**config.mk**
```make
export PLATFORM = asap7
export DESIGN_NAME = sys_arr_load_sequencer
export DESIGN_NICKNAME = d
export VERILOG_FILES = /design/src/rtl/sys_arr_pkg.sv /design/src/rtl/sat_counter.sv /design/src/rtl/sys_arr_load_sequencer.sv
export SDC_FILE = /design/constraint.sdc
export NUM_CORES = 1
export LEC_CHECK = 0
export BUFFER_PORTS_ARGS = -buffer_cell BUFx4_ASAP7_75t_R
export CAP_MARGIN = 25
export CORE_ASPECT_RATIO = 1.25
export CORE_MARGIN = 1.2
export CORE_UTILIZATION = 48
export CORNER = WC
export DETAILED_ROUTE_END_ITERATION = 10
export MAX_ROUTING_LAYER = M5
export PLACE_DENSITY = 0.87
export SLEW_MARGIN = 10
export SYNTH_ARGS = -nofsm -noshare
export SYNTH_HDL_FRONTEND = slang
export SYNTH_SLANG_ARGS = --single-unit
export TNS_END_PERCENT = 20
```
**constraint.sdc**
```tcl
# times in ps, capacitances in fF
create_clock -name clk -period 520 [get_ports clk]
set_clock_uncertainty 20 [all_clocks]
set_input_delay 0 -clock clk [delete_from_list [all_inputs] [get_ports clk]]
set_output_delay 0 -clock clk [all_outputs]
set_load 3 [all_outputs]
```
**src/rtl/sys_arr_pkg.sv**
```systemverilog
// Shared types and default sizing for the sparse systolic array and its load path.
//   N   : array dimension (rows per weight tile, max rows per input batch)
//   DW  : value width
//   IND : column-index width
//   seq_state_t : load-sequencer FSM states
//   cmd_type_t  : sequencer command type
package sys_arr_pkg;

  localparam int unsigned N   = 4;
  localparam int unsigned DW  = 32;
  localparam int unsigned IND = $clog2(N);

  typedef enum logic [2:0] {
    StIdle,
    StWaitDrain,
    StWload,
    StWaitSpace,
    StIload,
    StIgap,
    StCgap
  } seq_state_t;

  typedef enum logic {
    CMD_WEIGHTS = 1'b0,
    CMD_INPUTS  = 1'b1
  } cmd_type_t;

endpackage

```
**src/rtl/sat_counter.sv**
```systemverilog
// Saturating up-counter with synchronous active-low reset.
//   clk_i   : clock
//   rst_ni  : synchronous active-low reset (clears the count)
//   en_i    : count enable, one increment per enabled cycle
//   count_o : current count, sticks at all-ones
module sat_counter #(
  parameter int unsigned CW = 16
) (
  input  logic          clk_i,
  input  logic          rst_ni,
  input  logic          en_i,
  output logic [CW-1:0] count_o
);

  logic [CW-1:0] count_q, count_d;

  always_comb begin
    count_d = count_q;
    if (en_i && (count_q != '1)) begin
      count_d = count_q + CW'(1);
    end
  end

  always_ff @(posedge clk_i) begin
    if (!rst_ni) begin
      count_q <= '0;
    end else begin
      count_q <= count_d;
    end
  end

  assign count_o = count_q;

endmodule

```
**src/rtl/sys_arr_load_sequencer.sv**
```systemverilog
// Load sequencer for the sparse systolic array. Takes weight-tile / input-batch commands and an
// upstream row stream, and drives the array's memory-side load port with registered strobes.
//   clk, nRST                : clock, synchronous active-low reset
//   cmd_valid/ready, type, rows : command handshake (type 0 weights, 1 inputs; rows for inputs)
//   row_valid/ready, row_*   : row stream handshake and payload
//   drained, fifo_has_space  : array status gating weight/input loads
//   out_en                   : array output strobe, counted into out_count
//   weight_en, input_en, partial_en, row_in_en, vals_in, inds_in, ends_in,
//   array_in_partials        : array load port (registered)
//   busy                     : FSM not idle
//   out_count                : saturating count of out_en cycles
module sys_arr_load_sequencer #(
  parameter int unsigned N    = sys_arr_pkg::N,
  parameter int unsigned DW   = sys_arr_pkg::DW,
  parameter int unsigned IND  = $clog2(N),
  parameter bit          DBUF = 1'b1,
  parameter int unsigned CW   = 16
) (
  input  logic                  clk,
  input  logic                  nRST,
  input  logic                  cmd_valid,
  output logic                  cmd_ready,
  input  logic                  cmd_type,
  input  logic [$clog2(N):0]    cmd_rows,
  input  logic                  row_valid,
  output logic                  row_ready,
  input  logic [N*DW-1:0]       row_vals,
  input  logic [N*IND-1:0]      row_inds,
  input  logic [N-1:0]          row_ends,
  input  logic [N*DW-1:0]       row_partials,
  input  logic                  drained,
  input  logic                  fifo_has_space,
  input  logic                  out_en,
  output logic                  weight_en,
  output logic                  input_en,
  output logic                  partial_en,
  output logic [$clog2(N)-1:0]  row_in_en,
  output logic [N*DW-1:0]       vals_in,
  output logic [N*IND-1:0]      inds_in,
  output logic [N-1:0]          ends_in,
  output logic [N*DW-1:0]       array_in_partials,
  output logic                  busy,
  output logic [CW-1:0]         out_count
);

  import sys_arr_pkg::*;

  localparam int unsigned CntW = $clog2(N) + 1;
  localparam logic [CntW-1:0] LastRow = CntW'(N - 1);

  seq_state_t            state_q, state_d;
  cmd_type_t             type_q, type_d;
  logic                  wpend_q, wpend_d;
  logic [CntW-1:0]       rows_q, rows_d;
  logic [CntW-1:0]       cnt_q, cnt_d;

  logic                  weight_en_q, weight_en_d;
  logic                  input_en_q, input_en_d;
  logic                  partial_en_q, partial_en_d;
  logic [CntW-2:0]       row_in_en_q, row_in_en_d;
  logic [N*DW-1:0]       vals_q, vals_d;
  logic [N*IND-1:0]      inds_q, inds_d;
  logic [N-1:0]          ends_q, ends_d;
  logic [N*DW-1:0]       partials_q, partials_d;

  logic                  row_fire;

  assign cmd_ready = (state_q == StIdle);
  assign busy      = (state_q != StIdle);
  assign row_ready = (state_q == StWload) || (state_q == StIload);
  assign row_fire  = row_valid && row_ready;

  always_comb begin
    state_d      = state_q;
    type_d       = type_q;
    wpend_d      = wpend_q;
    rows_d       = rows_q;
    cnt_d        = cnt_q;
    weight_en_d  = 1'b0;
    input_en_d   = 1'b0;
    partial_en_d = 1'b0;
    row_in_en_d  = '0;
    vals_d       = '0;
    partials_d   = '0;
    // Index and end flags keep their last issued value between strobes.
    inds_d       = inds_q;
    ends_d       = ends_q;

    unique case (state_q)
      StIdle: begin
        if (cmd_valid) begin
          type_d = cmd_type_t'(cmd_type);
          rows_d = cmd_rows;
          cnt_d  = '0;
          if (cmd_type_t'(cmd_type) == CMD_WEIGHTS) begin
            // Double-buffered weights load immediately; otherwise wait for the array to drain.
            state_d = DBUF ? StWload : StWaitDrain;
          end else if (cmd_rows == '0) begin
            state_d = StCgap;
          end else if (wpend_q) begin
            // A freshly loaded tile is only live once the previous batch has drained.
            state_d = StWaitDrain;
          end else begin
            state_d = StWaitSpace;
          end
        end
      end

      StWaitDrain: begin
        if (drained) begin
          if (type_q == CMD_WEIGHTS) begin
            state_d = StWload;
          end else begin
            state_d = StIload;
            wpend_d = 1'b0;
          end
        end
      end

      StWaitSpace: begin
        if (fifo_has_space) begin
          state_d = StIload;
        end
      end

      StWload: begin
        if (row_fire) begin
          weight_en_d = 1'b1;
          row_in_en_d = cnt_q[CntW-2:0];
          vals_d      = row_vals;
          inds_d      = row_inds;
          ends_d      = row_ends;
          if (cnt_q == LastRow) begin
            cnt_d   = '0;
            state_d = StCgap;
            if (DBUF) begin
              wpend_d = 1'b1;
            end
          end else begin
            cnt_d = cnt_q + CntW'(1);
          end
        end
      end

      StIload: begin
        if (row_fire) begin
          input_en_d = 1'b1;
          vals_d     = row_vals;
          inds_d     = row_inds;
          ends_d     = row_ends;
          // Partials enter only with the first row of the batch.
          if (cnt_q == '0) begin
            partial_en_d = 1'b1;
            partials_d   = row_partials;
          end
          cnt_d   = cnt_q + CntW'(1);
          state_d = StIgap;
        end
      end

      StIgap: begin
        state_d = (cnt_q == rows_q) ? StCgap : StIload;
      end

      StCgap: begin
        state_d = StIdle;
      end

      default: begin
        state_d = StIdle;
      end
    endcase
  end

  always_ff @(posedge clk) begin
    if (!nRST) begin
      state_q      <= StIdle;
      type_q       <= CMD_WEIGHTS;
      wpend_q      <= 1'b0;
      rows_q       <= '0;
      cnt_q        <= '0;
      weight_en_q  <= 1'b0;
      input_en_q   <= 1'b0;
      partial_en_q <= 1'b0;
      row_in_en_q  <= '0;
      vals_q       <= '0;
      inds_q       <= '0;
      ends_q       <= '0;
      partials_q   <= '0;
    end else begin
      state_q      <= state_d;
      type_q       <= type_d;
      wpend_q      <= wpend_d;
      rows_q       <= rows_d;
      cnt_q        <= cnt_d;
      weight_en_q  <= weight_en_d;
      input_en_q   <= input_en_d;
      partial_en_q <= partial_en_d;
      row_in_en_q  <= row_in_en_d;
      vals_q       <= vals_d;
      inds_q       <= inds_d;
      ends_q       <= ends_d;
      partials_q   <= partials_d;
    end
  end

  assign weight_en         = weight_en_q;
  assign input_en          = input_en_q;
  assign partial_en        = partial_en_q;
  assign row_in_en         = row_in_en_q;
  assign vals_in           = vals_q;
  assign inds_in           = inds_q;
  assign ends_in           = ends_q;
  assign array_in_partials = partials_q;

  sat_counter #(
    .CW (CW)
  ) u_out_counter (
    .clk_i   (clk),
    .rst_ni  (nRST),
    .en_i    (out_en),
    .count_o (out_count)
  );

endmodule

```
==> summary.md <==
| Metric | Value |
|---|---|
| Post-CTS Resized | 0 |
| DIE WIDTH | 18.31 um |
| Largest family of logic cells by synthesized area | simple AND/OR/NAND/NOR gates |
| Netlist Area Pre-Place | 151.8 sq um |
| Sink Count | 300 |
| Die area | 407.9 sq um |
| Clock transition at path regs | 28 ps |
| Flop pwr share | 41.9% |
| R2r setup slk | 14 ps |
| Comb power frac | 32.8% |
| Synthesized flop and latch total | 300 |
| Grt total ovfl | 0 |
| Mapped Nets | 1353 |
| IO Pins | 571 |
| Most used DFF post-synth | DFFHQNx1 |
| Vias per cell | 6.497 |
| Xor/xnor cell area share of the yosys netlist | 0.8645% |
| Row cnt | 73 |
| TNS Setup | 0 ps |
| Largest net degree at the start of global routing | 48 |
| Worst Hold Class | input port to flip-flop |
| Ratio of cells with drive above 1 in the final layout | 71.02% |
| Clock power frac | 25.3% |
| Max Transition Viols Final | 0 |
| Yosys cell types | 31 |
| PD cells | 5838 mW/mm^2 |
| Sw Share | 29.55% |
| Tcrit/Tclk final | 97.31% |
| Worst-path maximum fanout | 41 |
| Post-synthesis compound-gate area fraction | 4.284% |
| Crit. End Element | flip-flop |
| Synth area leaders | DFFHQNx1 58%, AND2x4 9.8%, AND2x2 9.4% |
| I/O Buffers | 570 |
| First-pass GRT wire length | 8357 um |
| Pint | 0.001122 W |
| Via Count | 16820 |
| Adder-cell area share of the yosys netlist | 0% |
| Worst skew pair latency | 140 ps |
| Antenna cells | 0 |
| Die Y-Extent | 22.28 um |
| Fmax | 1.976 GHz |
| Yosys warns | 1 |
| CP Launch Type | flip-flop |
| Area growth syn-to-layout | 80.50% |
| Synth top cells by count | 301 x INVx1, 300 x DFFHQNx1, 163 x AND2x2, 102 x AND2x4, 45 x BUFx2 |
| # setup viols final | 0 |
| Starting Density | 48.67% |
| Net Switching | 0.0004726 W |
| Area leader, netlist | DFFHQNx1 |
| H-tree Lvls | 2 |
| Max-Slew Margin vs Limit | 41.10% |
| Critical Path RT | 616 ps |
| Synth Instances | 1074 |
| Core area | 311.9 sq um |
| Vias in the first global route | 13110 |
| DRT antenna net count | 0 |
| WL final | 8010 um |
| Crit path arrival time | 602 ps |
| Sequential area share after synthesis | 57.63% |
| DR iter-0 viols | 292 |
| Hpwl dp | 3558 um |
| Root Buffer | BUFx4 |
| Share of the synthesized area in the top cell type | 57.63% |
| TritonRoute pass-1 iters | 4 |
| Hold slack | -63.68 ps |
| Total power | 0.001600 W |
| Status | complete, but fails checks |
| Failing checks | negative hold slack |
| Worst Max-Slew Pin Slew | 188.5 ps |
| Routability congestion estimate | 0.6356 |
| Peak VDD IR | 0.003481 V |
| Syn avg cell area | 0.1413 sq um |
| TritonCTS Buffers | 35 |
| Post-synthesis simple-gate area fraction | 23.84% |
| CTS max path bufs | 3 |
| Leak | 4785 nW |
| Nets | 2706 |
| # Max-Cap Violations | 0 |
| Crit path time final | 506.0 ps |
| GRT Util Overall | 22.02% |
| Endpoints failing hold | 261 |
| DRC Markers | 0 |
| Most frequent cell after synthesis | INVx1 |
| Async SR Flop Fraction | 0% |
| Crit Path Class | flip-flop to flip-flop |
| CTS tree | built |
| Post-DR wirelength/cell | 3.094 um |
-- cell type report --
type | instances | area (sq um)
repair buffers | 1379 | 117.6
flip-flops and latches | 300 | 87.48
multi-input cells | 409 | 44.00
fillers | 747 | 37.86
inverters | 302 | 13.24
clock buffers | 52 | 7.348
well taps | 146 | 4.257
clock inverters | 1 | 0.07290
-- power by group through the flow --
stage | clock network [W] | logic (W) | registers, W
after global routing | 0.000413 | 0.000534 | 0.000670
after floorplan | 0 | 0.000260 | 0.000676
after global placement | 0 | 0.000387 | 0.000679
after CTS | 0.000378 | 0.000436 | 0.000662
final | 0.000405 | 0.000525 | 0.000670
after detailed placement | 0 | 0.000392 | 0.000680
-- placed cells by master (no fill, tap or decap), drive strengths merged, types with 3 or more instances in the layout --
master	instances
XNOR2	7
OR3	11
AND4	3
AOI21	5
OR4	9
OR2	3
NOR2	5
OA21	6
OA211	20
NAND2	21
BUF	1431
AND3	16
DFFHQN	300
OR5	4
INV	303
AND2	265
OAI21	6
AO21	21
-- flip-flops by register name, indices dropped and copies added, names as in the netlist, 3 cells and up --
| register | cells |
|---|---|
| array_in_partials | 128 |
| cnt_q | 3 |
| ends_in | 4 |
| inds_in | 8 |
| rows_q | 3 |
| state_q | 3 |
| u_out_counter.count_o | 16 |
| vals_in | 128 |
-- cell families after synthesis --
family / count (synthesis)
buffers and inverters: 365
DFF: 300
xor gates and xnor gates: 8
and+or+nand+nor: 340
AOI/OAI and AO/OA: 61
-- what timing repair did --
action                    CTS  global route
hold endpoints to repair  299           298
hold buffers              360           433
setup buffers               0             0
-- critical path: stages (launching register included) --
cell and delay, ps:
DFFHQNx1 91, BUFx2 52, XOR2x2 52, AND2x2 31
AND3x1 75, BUFx6f 69, AND2x2 51, BUFx2 31
-- final timing paths --
kind	from	end	depth (start not counted)
setup / recovery	state_q[2]	vals_in[68]	7
hold / removal	row_partials[108]	array_in_partials[108]	4
setup reg to reg	state_q[2]	vals_in[68]	7
hold reg to reg	wpend_q	wpend_q	2
-- through the flow --
step           util (%)  setup WS [ps]  hold WS [ps]  std cells  instance area, sq um
2_1_floorplan         -          77.16        -11.19       1074                 151.8
3_3_place_gp      66.94          53.24         28.22       1743                 208.8
3_5_place_dp      66.94          51.67         28.34       1743                 208.8
4_1_cts           77.74          15.31        -118.5       2156                 242.4
5_1_grt           87.86        -0.1056        -71.34       2589                 274.0
6_report          87.86          14.01        -63.68       2589                 274.0
-- metal layers --
layer | global-route usage, % | routed length [um] | vias up
M7 | - | 0 | -
M6 | - | 0 | 0
M5 | 8.862 | 797 | 0
M4 | 9.682 | 1287 | 606
M3 | 36.51 | 3915 | 2051
M2 | 27.65 | 2010 | 8436
M1 | - | - | 5728
(Power assumes the default switching activity.)
